<file path="src/rtl/gray_counter_bank.sv">
// gray_counter_bank: bank of independent Gray-code up/down counters
// with per-channel load, wrap/limit flags and a coherent snapshot.
module gray_counter_bank #(
    parameter int width    = 10,
    parameter int channels = 4,
    parameter int saturate = 0,
    parameter int CW       = (channels > 1) ? $clog2(channels) : 1
) (
    input  logic                      CLK,
    input  logic                      nRST,
    input  logic [channels-1:0]       increment__ENA,
    output logic [channels-1:0]       increment__RDY,
    input  logic [channels-1:0]       decrement__ENA,
    output logic [channels-1:0]       decrement__RDY,
    input  logic                      writeBin__ENA,
    input  logic [CW-1:0]             writeBin__chan,
    input  logic [width-1:0]          writeBin__v,
    output logic                      writeBin__RDY,
    input  logic                      capture__ENA,
    output logic                      capture__RDY,
    output logic [channels*width-1:0] readGray,
    output logic [channels*width-1:0] readBin,
    output logic [channels*width-1:0] readSnap,
    output logic [channels-1:0]       wrapped,
    output logic [channels-1:0]       atMax,
    output logic [channels-1:0]       atMin
);

    localparam logic [width-1:0] MAX_V = {width{1'b1}};
    localparam logic [width-1:0] ONE_V = width'(1);
    localparam bit               SAT   = (saturate != 0);

    assign writeBin__RDY = 1'b1;
    assign capture__RDY  = 1'b1;

    for (genvar c = 0; c < channels; c++) begin : g_ch
        logic [width-1:0] bin_q;
        logic [width-1:0] gray_q;
        logic [width-1:0] snap_q;
        logic             wrap_q;
        logic [width-1:0] bin_d;
        logic [width-1:0] gray_d;
        logic             wrap_d;
        logic             at_max;
        logic             at_min;
        logic             inc_rdy;
        logic             dec_rdy;
        logic             wr_hit;
        logic             step_up;
        logic             step_dn;

        assign at_max = (bin_q == MAX_V);
        assign at_min = (bin_q == '0);

        always_comb begin
            inc_rdy = 1'b1;
            dec_rdy = 1'b1;
            if (SAT) begin
                inc_rdy = !at_max;
                dec_rdy = !at_min;
            end
        end

        assign wr_hit = writeBin__ENA && (writeBin__chan == CW'(c));

        always_comb begin
            step_up = 1'b0;
            step_dn = 1'b0;
            if (!wr_hit) begin
                step_up = increment__ENA[c] && inc_rdy
                       && !(decrement__ENA[c] && dec_rdy);
                step_dn = decrement__ENA[c] && dec_rdy
                       && !(increment__ENA[c] && inc_rdy);
            end
        end

        always_comb begin
            bin_d  = bin_q;
            wrap_d = 1'b0;
            unique case (1'b1)
                wr_hit: begin
                    bin_d = writeBin__v;
                end
                step_up: begin
                    bin_d  = bin_q + ONE_V;
                    wrap_d = !SAT && at_max;
                end
                step_dn: begin
                    bin_d  = bin_q - ONE_V;
                    wrap_d = !SAT && at_min;
                end
                default: begin
                    bin_d = bin_q;
                end
            endcase
            gray_d = bin_d ^ (bin_d >> 1);
        end

        always_ff @(posedge CLK or negedge nRST) begin
            if (!nRST) begin
                bin_q  <= '0;
                gray_q <= '0;
                wrap_q <= 1'b0;
            end else begin
                bin_q  <= bin_d;
                gray_q <= gray_d;
                wrap_q <= wrap_d;
            end
        end

        always_ff @(posedge CLK or negedge nRST) begin
            if (!nRST) begin
                snap_q <= '0;
            end else if (capture__ENA) begin
                snap_q <= gray_q;
            end
        end

        assign increment__RDY[c]            = inc_rdy;
        assign decrement__RDY[c]            = dec_rdy;
        assign atMax[c]                     = at_max;
        assign atMin[c]                     = at_min;
        assign wrapped[c]                   = wrap_q;
        assign readGray[c*width +: width]   = gray_q;
        assign readBin[c*width +: width]    = bin_q;
        assign readSnap[c*width +: width]   = snap_q;
    end

endmodule

</file>
<file path="config.mk">
export PLATFORM = asap7
export DESIGN_NAME = gray_counter_bank
export DESIGN_NICKNAME = d
export VERILOG_FILES = /design/src/rtl/gray_counter_bank.sv
export SDC_FILE = /design/constraint.sdc
export NUM_CORES = 1
export LEC_CHECK = 0
export BUFFER_PORTS_ARGS = -buffer_cell BUFx2_ASAP7_75t_R
export CORE_ASPECT_RATIO = 0.8
export CORE_MARGIN = 1
export CORE_UTILIZATION = 51
export CORNER = TC
export DETAILED_ROUTE_END_ITERATION = 12
export GPL_TIMING_DRIVEN = 0
export PLACE_DENSITY = 0.78
export SYNTH_ARGS = -nofsm -noshare
export SYNTH_HDL_FRONTEND = slang
export SYNTH_SLANG_ARGS = --single-unit
export TNS_END_PERCENT = 5
</file>
<file path="constraint.sdc">
# times in ps, capacitances in fF
create_clock -name CLK -period 400 [get_ports CLK]
set_input_delay 60 -clock CLK [delete_from_list [all_inputs] [get_ports CLK]]
set_output_delay 60 -clock CLK [all_outputs]
set_load 1 [all_outputs]
</file>
==> impl_metrics.tcl, run 1 <==
set metrics [dict create \
    vias 8505 \
    grt_pass1_vias 7739 \
    hold_class "input port to async pin" \
    outcome "finished clean" \
    overflow 0 \
    dr.pass1.iters 6 \
    yosysUniqueCellTypes 44 \
    drv_slew 0 \
    drive_above_1_share_pct 39.1 \
    r2r_start "g_ch[0].bin_q[0]" \
    ios 166 \
    synthToLayoutAreaGrowth_pct 23.3 \
    routed_wl_mm 2.60 \
    synth-seq-cells 120 \
    ys_seq_area_share_pct 40.2 \
    ant_nets 0 \
    grt_start_max_net_pins 52 \
    viasPerCell 6.70 \
    async_flop_share_pct 100 \
    grt_pass1_wl_mm 4.01 \
    wl_per_cell_um 2.05 \
    nets 1188 \
    cp-endpoint "atMax[3]" \
    crit_type "flop to primary output" \
    powerDensity_nw_per_um2 15400 \
    placed_cell_area_um2 134 \
    fin_crit_ps 392 \
    p_total_mw 2.15 \
    synth_area_per_cell_um2 0.133 \
    cts_tree "built" \
    drtIter0Drc 216 \
    vdd_drop_max_v 0.00606 \
    r2r_slack_ps 16 \
    clockRootBuffer "BUFx4" \
    min_period_over_period_pct 98.1 \
    wl_m2_um 943 \
    fmax_ghz 2.55 \
    portBuffers 151 \
    hpwl_mm 1.98 \
    core_um2 219 \
    gp_congestion 0.581 \
    required_ps 340 \
    rows 49 \
    antennaDiodeCount 0 \
    relSlewSlack_pct 58.4 \
    worstPathArrival_ps 332 \
    synth_warnings 1 \
    finalHoldViolCount 0 \
    post-route-cell-area_um2 139 \
    die_w_um 18.7 \
    cts_buffers 17 \
    fin_hold_ws_ps 13.1 \
    cts.sinks 120 \
    worst_slew_pin_slew_ps 133 \
    h-tree-depth 4 \
    crit_path_start "g_ch[3].bin_q[4]" \
    die_y_um 15.3 \
    rsz0062_at_grt "true" \
    wl_m4_um 321 \
    cts_buffer_depth 2 \
    path_clk_slew_ps 14 \
    critPathMaxFanout 4 \
    cp-start-kind "flop" \
    synth_flop_cell "DFFASRHQNx1" \
    endpoint_kind "primary output" \
    setup-tns-final_ps 0 \
    r2r_cells 8 \
    finalSetupViolCount 0 \
    drv_cap 0 \
    drc_errors 0 \
    r2r_end "g_ch[0].gray_q[7]" \
    wl_m3_mm 1.25 \
    start_util_pct 51.6 \
    synth_area_um2 113 \
    clk_latency_ps 83 \
    dieArea_um2 286 \
    grt_use_total_pct 11.2 \
    fin_worst_skew_ps 5.01 \
    synth_cells 851 \
    leakage_nw 99.9 \
]
==> layout make-up <==
class                           count  area, um^2
Multi-Input combinational cell    486        53.8
Sequential cell                   120        45.5
Timing Repair Buffer              162        12.5
Tap cell                           98        2.86
Tie cell                          130        5.69
Inverter                          160        7.25
Clock inverter                      6       0.481
Fill cell                        1236        79.9
Clock buffer                       24        4.42
Buffer                             83        6.95
==> cells in the mapped netlist, drive strengths merged, types with 3 or more instances <==
| master | instances | area [um^2] |
|---|---|---|
| OR5 | 4 | 0.467 |
| AO21 | 47 | 4.11 |
| AND2 | 34 | 2.97 |
| AO221 | 8 | 1.17 |
| BUF | 84 | 6.60 |
| NOR2 | 9 | 0.846 |
| DFFASRHQN | 120 | 45.5 |
| AO32 | 10 | 1.17 |
| AO22 | 5 | 0.656 |
| OA21 | 64 | 6.53 |
| XOR2 | 22 | 3.57 |
| AND5 | 8 | 1.11 |
| OR2 | 8 | 0.700 |
| AND3 | 39 | 3.41 |
| INV | 160 | 7.20 |
| FA | 4 | 0.816 |
| AOI211 | 5 | 0.875 |
| AOI21 | 16 | 1.87 |
| AND4 | 17 | 1.74 |
| XNOR2 | 49 | 8.05 |
| OR3 | 31 | 2.71 |
| OR4 | 18 | 1.84 |
| NAND2 | 67 | 5.92 |
| NAND3 | 4 | 0.773 |
| NOR3 | 3 | 0.481 |
| OA211 | 8 | 0.933 |
==> timing repair <==
item	4_1_cts	5_1_grt
pin swaps	0	7
endpoints found under the hold margin	0	4
setup buffers	3	5
hold buffers	0	1
setup endpoints to repair	2	3
resized for setup	1	6
gates cloned	0	0
==> cell families after synthesis <==
kind of cell,after synthesis,synth area share (%)
flip-flops,120,40.2
XOR/XNOR,71,10.3
other,1,0.0387
buffers and inverters,244,12.2
AND/OR/NAND/NOR,242,20.3
adder cells (fa/ha/maj),4,0.722
AO/OA/AOI/OAI,169,16.3
==> worst max-delay path: stages (launching register included) <==
cell and delay (ps):
DFFASRHQNx1 73, OR3x1 41, OR3x1 36, OR4x1 45, NOR2x1 17, BUFx3 21
BUFx3 16
==> report_power, final <==
part | internal (mW) | switching, mW
Combinational | 0.579 | 0.483
Clock | 0.229 | 0.147
Sequential | 0.577 | 0.136
Total | 1.39 | 0.765
==> sequential cells by signal, indices dropped and copies added (netlist names) <==
signal       flops
g_ch.snap_q     40
g_ch.gray_q     36
g_ch.bin_q      40
g_ch.wrap_q      4
==> metal layers <==
layer | GRT usage (%) | part of all wire [%]
M2 | 26.7 | 36
M3 | 21.8 | 48
M4 | 4.03 | 12
M5 | 2.64 | 3.3
M6 | 0 | 0
M7 | 0 | 0
==> worst min path at each step <==
| stage | from | end | slack, ps | cells after the start |
|---|---|---|---|---|
| after floorplan | nRST | g_ch[0].bin_q[0] | 39 | 0 |
| after global placement | g_ch[0].gray_q[6] | g_ch[0].snap_q[6] | 68 | 2 |
| after detailed placement | g_ch[3].gray_q[2] | g_ch[3].snap_q[2] | 69 | 2 |
| after CTS | nRST | g_ch[0].snap_q[5] | 0.02 | 1 |
| after global routing | nRST | g_ch[0].snap_q[5] | 13 | 2 |
| final | nRST | g_ch[0].snap_q[5] | 13 | 2 |
==> through the flow <==
stage	instances	worst slack (ps)	utilization, %
2_1_floorplan	980	-5.84	-
3_3_place_gp	1229	-52.2	60.7
3_5_place_dp	1231	-54.2	61.0
4_1_cts	1264	1.89	63.3
5_1_grt	1269	-1.72	63.6
6_report	1269	7.54	63.6
==> layout by cell type, fill, tap and decap left out, drive strengths merged, types with 9 or more instances in the layout <==
| cell type | instances |
|---|---|
| AO32 | 10 |
| OA21 | 64 |
| NOR2 | 9 |
| AO21 | 47 |
| TIEHI | 130 |
| XOR2 | 22 |
| XNOR2 | 49 |
| AND4 | 17 |
| NAND2 | 67 |
| DFFASRHQN | 120 |
| AND3 | 39 |
| INV | 166 |
| AND2 | 34 |
| AOI21 | 16 |
| OR3 | 31 |
| OR4 | 18 |
| BUF | 269 |
Note: power is estimated with default switching activity, not from simulation.
==> inputs of run 2 (changes only) <==
--- a/config.mk
+++ b/config.mk
@@ -8,11 +8,12 @@
 export BUFFER_PORTS_ARGS = -buffer_cell BUFx2_ASAP7_75t_R
 export CORE_ASPECT_RATIO = 0.8
 export CORE_MARGIN = 1
-export CORE_UTILIZATION = 51
+export CORE_UTILIZATION = 42
 export CORNER = TC
 export DETAILED_ROUTE_END_ITERATION = 12
 export GPL_TIMING_DRIVEN = 0
-export PLACE_DENSITY = 0.78
+export MAX_ROUTING_LAYER = M5
+export PLACE_DENSITY = 0.67
 export SYNTH_ARGS = -nofsm -noshare
 export SYNTH_HDL_FRONTEND = slang
 export SYNTH_SLANG_ARGS = --single-unit
==> run 2 against run 1 <==
Against the previous run: sequential cell count unchanged; register-to-register slack lost 6 ps; first-iteration DRC count is 8.8% lower; highest routed layer unchanged.
==> impl_metrics.tcl, run 2 (same netlist as run 1, synthesis figures left out) <==
set metrics [dict create \
    power_frac_seq_pct 32.6 \
    critPathMaxFanout 6 \
    largestRegisters "g_ch.bin_q (40), g_ch.snap_q (40), g_ch.gray_q (36)" \
    clkPwrFrac_pct 18.3 \
    wl_m3_mm 1.24 \
    cts_buffer_depth 2 \
    p_int_mw 1.40 \
    powerDensity_nw_per_um2 15500 \
    worst_slew_pin_slew_ps 121 \
    synthToLayoutAreaGrowth_pct 24.0 \
    post-route-cell-area_um2 140 \
    leakage_nw 101 \
    wl_m2_mm 1.09 \
    grt_use_total_pct 12.6 \
    swShare_pct 35.8 \
    fmax_ghz 2.56 \
    rows 54 \
    worstPathArrival_ps 452 \
    grt_pass1_vias 7634 \
    min_period_over_period_pct 97.6 \
    nFillCells 1492 \
    placed_cell_area_um2 134 \
    relSlewSlack_pct 62.2 \
    hpwl_mm 2.03 \
    finalHoldViolCount 0 \
    vdd_drop_max_v 0.00412 \
    overflow 0 \
    die_y_um 16.7 \
    drc_errors 0 \
    r2r_cells 8 \
    drtIter0Drc 197 \
    antennaDiodeCount 0 \
    crit_slowest_cell "DFFASRHQNx1" \
    cts_tree "built" \
    dieArea_um2 339 \
    final_common_cell "BUFx2" \
    ant_nets 0 \
    cts_buffers 17 \
    rsz0062_at_grt "true" \
    wl_m4_um 300 \
    ios 166 \
    viasPerCell 6.70 \
    grt_pass1_wl_mm 4.07 \
    start_util_pct 42.4 \
    path_clk_slew_ps 15 \
    finalSetupViolCount 0 \
    mostFrequentLayoutCells "211 x BUFx2, 155 x INVx1, 130 x TIEHIx1" \
    die_w_um 20.3 \
    r2r_start "g_ch[0].bin_q[1]" \
    wl_per_cell_um 2.11 \
    r2r_slack_ps 10 \
    clockRootBuffer "BUFx4" \
    crit_type "flop to flop" \
    combPwrFrac_pct 49.1 \
    drv_slew 0 \
    setup-tns-final_ps 0 \
    nets 1189 \
    routed_wl_mm 2.71 \
    grt_start_max_net_pins 48 \
    fin_cells 1282 \
    vias 8587 \
    fin_crit_ps 390 \
    portBuffers 151 \
    dr.pass1.iters 4 \
    fin_worst_skew_ps 5.31 \
    h-tree-depth 4 \
    gp_congestion 0.651 \
    endpoint_kind "flop" \
    hold_class "input port to async pin" \
    cts.sinks 120 \
    clk_latency_ps 85 \
    outcome "finished clean" \
    critPathBufInv 1 \
    required_ps 462 \
    crit_chain "INVx1 -> FAx1 -> OR4x1 -> AOI21x1 -> OR3x1 -> OA31x2 -> AND3x1 -> XNOR2x1" \
    r2r_end "g_ch[0].gray_q[8]" \
    p_sw_uw 780 \
    drive_above_1_share_pct 39.3 \
    path_delay_family "simple AND/OR/NAND/NOR gates" \
    cp-start-kind "flop" \
    drv_cap 0 \
    final_util_pct 52.6 \
    slowest_delay_ps 77 \
    dp.cells 1241 \
    core_um2 267 \
]
-- run 2: changes by cell type in the layout (fill, tap and decap cells not counted), sizes merged --
cell  change
INV       +3
-- run 2: layout make-up --
| type | count | area, um^2 | share of cell area [%] |
|---|---|---|---|
| Multi-Input combinational cell | 486 | 53.8 | 38.4 |
| Tap cell | 108 | 3.15 | 2.25 |
| Sequential cell | 120 | 45.5 | 32.4 |
| Timing Repair Buffer | 163 | 12.7 | 9.03 |
| Buffer | 83 | 6.95 | 4.96 |
| Inverter | 160 | 7.25 | 5.17 |
| Clock inverter | 9 | 0.729 | 0.520 |
| Clock buffer | 23 | 4.51 | 3.21 |
| Tie cell | 130 | 5.69 | 4.05 |
-- run 2: worst max-delay path by stage --
stage	startpoint	endpoint	slack [ps]	depth (start not counted)
2_1_floorplan	writeBin__ENA	g_ch[0].gray_q[3]	-6	13
3_3_place_gp	writeBin__chan[0]	g_ch[0].gray_q[3]	-56	13
3_5_place_dp	writeBin__chan[0]	g_ch[0].gray_q[3]	-55	13
4_1_cts	g_ch[2].bin_q[1]	atMax[2]	-2	6
5_1_grt	g_ch[3].bin_q[2]	atMax[3]	-1	7
6_report	g_ch[0].bin_q[1]	g_ch[0].gray_q[8]	10	8
-- run 2: metal layers --
layer  GRT usage (%)  part of all wire [%]
M2              24.2                    40
M3              17.6                    46
M4              3.29                    11
M5              2.41                   3.0
M6                 -                     0
M7                 -                     0
-- run 2: timing repair --
action                                  in CTS  in global routing
setup buffers                                3                  6
hold buffers                                 1                  0
resized for setup                            1                  6
pin swaps                                    0                  7
endpoints found under the setup margin       2                  3
endpoints found under the hold margin       38                  0
-- run 2: power by group through the flow --
stage | Clock [mW] | Sequential, mW | Combinational, mW
final | 0.400 | 0.710 | 1.07
after CTS | 0.403 | 0.711 | 1.06
after detailed placement | 0 | 0.720 | 1.04
after global placement | 0 | 0.723 | 1.04
after floorplan | 0 | 0.697 | 0.781
after global routing | 0.415 | 0.719 | 1.13
-- run 2: per-stage QoR --
step	setup slack (ps)	power [mW]	hold slack (ps)
global placement	-55.5	1.76	68.7
finish	9.68	2.18	3.51
floorplan	-5.84	1.48	38.8
global route	-1.36	2.26	1.78
CTS	-1.70	2.17	5.95
detailed placement	-55.3	1.76	69.5
==> inputs of run 3 (changes only) <==
--- a/config.mk
+++ b/config.mk
@@ -12,8 +12,7 @@
 export CORNER = TC
 export DETAILED_ROUTE_END_ITERATION = 12
 export GPL_TIMING_DRIVEN = 0
-export MAX_ROUTING_LAYER = M5
-export PLACE_DENSITY = 0.67
+export PLACE_DENSITY = 0.7
 export SYNTH_ARGS = -nofsm -noshare
 export SYNTH_HDL_FRONTEND = slang
 export SYNTH_SLANG_ARGS = --single-unit
==> run 3 against run 2 <==
Against the previous run: critical path depth fell by 1; first-iteration DRC count up 18%; via count up 1.4%; power is 1.2% lower; critical path type is now flop to primary output; fmax shrank 1.4%; clock skew grew 0.51 ps; sequential share of layout area about the same; register-to-register slack better by 4 ps.
==> impl_metrics.tcl, run 3 (same netlist as run 1, synthesis figures left out) <==
set metrics [dict create \
    outcome "finished clean" \
    place_ws_ps -54.8 \
    fin_worst_skew_ps 5.82 \
    finalSetupViolCount 0 \
    cts_tree "built" \
    crit_chain "BUFx3 -> OR3x1 -> OR3x1 -> OR4x1 -> NOR2x1 -> BUFx2 -> BUFx2" \
    gp_congestion 0.597 \
    critPathBufInv 3 \
    ant_nets 0 \
    slowest_delay_ps 56 \
    p_sw_uw 787 \
    clk_latency_ps 85 \
    drtIter0Drc 232 \
    antennaDiodeCount 0 \
    vias 8703 \
    cts_buffers 17 \
    swShare_pct 36.5 \
    h-tree-depth 4 \
    endpoint_kind "primary output" \
    rsz0062_at_grt "true" \
    grt_pass1_wl_mm 4.08 \
    synthToLayoutAreaGrowth_pct 23.8 \
    dr.pass1.iters 4 \
    final_common_cell "BUFx2" \
    fin_crit_ps 396 \
    drive_above_1_share_pct 39.2 \
    start_util_pct 42.4 \
    power_frac_seq_pct 33.1 \
    wl_per_cell_um 2.10 \
    overflow 0 \
    mostFrequentLayoutCells "214 x BUFx2, 155 x INVx1, 130 x TIEHIx1" \
    powerDensity_nw_per_um2 15400 \
    critPathMaxFanout 3 \
    routed_wl_mm 2.69 \
    crit_slowest_cell "DFFASRHQNx1" \
    finalHoldViolCount 0 \
    nets 1188 \
    clockRootBuffer "BUFx4" \
    die_w_um 20.3 \
    rows 54 \
    dieArea_um2 339 \
    grt_start_max_net_pins 56 \
    path_delay_family "simple AND/OR/NAND/NOR gates" \
    fmax_ghz 2.53 \
    cp-start-kind "flop" \
    crit_type "flop to primary output" \
    relSlewSlack_pct 66.4 \
    cts_buffer_depth 2 \
    die_y_um 16.7 \
    drv_slew 0 \
    leakage_nw 101 \
    setup-tns-final_ps 0 \
    drc_errors 0 \
    hpwl_mm 2.04 \
    core_um2 267 \
    cts.sinks 120 \
    largestRegisters "g_ch.bin_q (40), g_ch.snap_q (40), g_ch.gray_q (36)" \
    required_ps 340 \
    viasPerCell 6.79 \
    portBuffers 151 \
    fin_cells 1281 \
    p_int_mw 1.37 \
    clkPwrFrac_pct 18.0 \
    combPwrFrac_pct 49.0 \
    drv_cap 0 \
    vdd_drop_max_v 0.00416 \
    worst_slew_pin_slew_ps 108 \
    p_total_mw 2.15 \
    grt_pass1_vias 7724 \
    fin_ws_ps 4.05 \
    grt_use_total_pct 9.62 \
    hold_class "input port to async pin" \
    dp.cells 1241 \
    worstPathArrival_ps 336 \
    path_clk_slew_ps 16 \
    min_period_over_period_pct 99.0 \
    ios 166 \
]
==> run 3: cell types whose count changed in the layout (fill, tap and decap cells not counted), moves of 2 or more <==
cell    previous run  this run
BUFx3             25        21
INVx6              0         2
BUFx2            211       214
INVx3              8         3
BUFx10            19        17
INVx4              3         9
==> run 3: worst paths after layout <==
kind                              startpoint                end  slack [ps]  depth (start not counted)
max                         g_ch[3].bin_q[2]           atMax[3]           4                          7
min                                     nRST     g_ch[3].wrap_q          17                          3
max reg2reg                 g_ch[0].bin_q[0]  g_ch[0].gray_q[7]          13                          8
min reg2reg                g_ch[3].gray_q[0]  g_ch[3].snap_q[0]          65                          2
max in group asynchronous               nRST  g_ch[0].snap_q[1]         298                          4
min in group CLK              writeBin__v[7]   g_ch[0].bin_q[7]          31                          3
==> run 3: what timing repair did <==
item / CTS / global route
gates resized for setup: 1 / 5
hold buffers: 3 / 0
endpoints found under the setup margin: 2 / 3
setup buffers: 3 / 3
endpoints found under the hold margin: 21 / 0
pin swaps: 0 / 6
==> run 3: worst min-delay path, cell delays in order <==
cell and delay (ps):
BUFx2 13, BUFx2 15, BUFx4 39
==> run 3: per-layer routing <==
metal	routed length, um	track usage [%]	up-vias
M7	0	0	-
M6	0	0	2
M5	70	1.99	2
M4	326	3.53	120
M3	1280	18.7	640
M2	1020	23.1	4748
M1	-	-	3191
==> run 3: final cells by class <==
class / instances / area [um^2]
Buffer: 83 / 6.88
Clock buffer: 20 / 3.92
Clock inverter: 12 / 1.12
Fill cell: 1457 / 127
Inverter: 160 / 7.25
Multi-Input combinational cell: 486 / 53.8
Sequential cell: 120 / 45.5
Tap cell: 108 / 3.15
Tie cell: 130 / 5.69
Timing Repair Buffer: 162 / 12.7
==> run 3: per-stage QoR <==
stage / cell area, um^2 / hold WS, ps / util (%)
2_1_floorplan: 119 / 38.8 / -
3_3_place_gp: 133 / 68.5 / 50.0
3_5_place_dp: 134 / 68.7 / 50.3
4_1_cts: 140 / 14.8 / 52.4
5_1_grt: 140 / 13.8 / 52.5
6_report: 140 / 17.4 / 52.5
==> run 3: power by group through the flow <==
stage / Sequential, mW / Combinational [mW] / Clock, mW
after CTS: 0.710 / 1.06 / 0.390
final: 0.712 / 1.05 / 0.387
after global routing: 0.721 / 1.11 / 0.403
after floorplan: 0.697 / 0.781 / 0
after detailed placement: 0.720 / 1.04 / 0
after global placement: 0.721 / 1.03 / 0
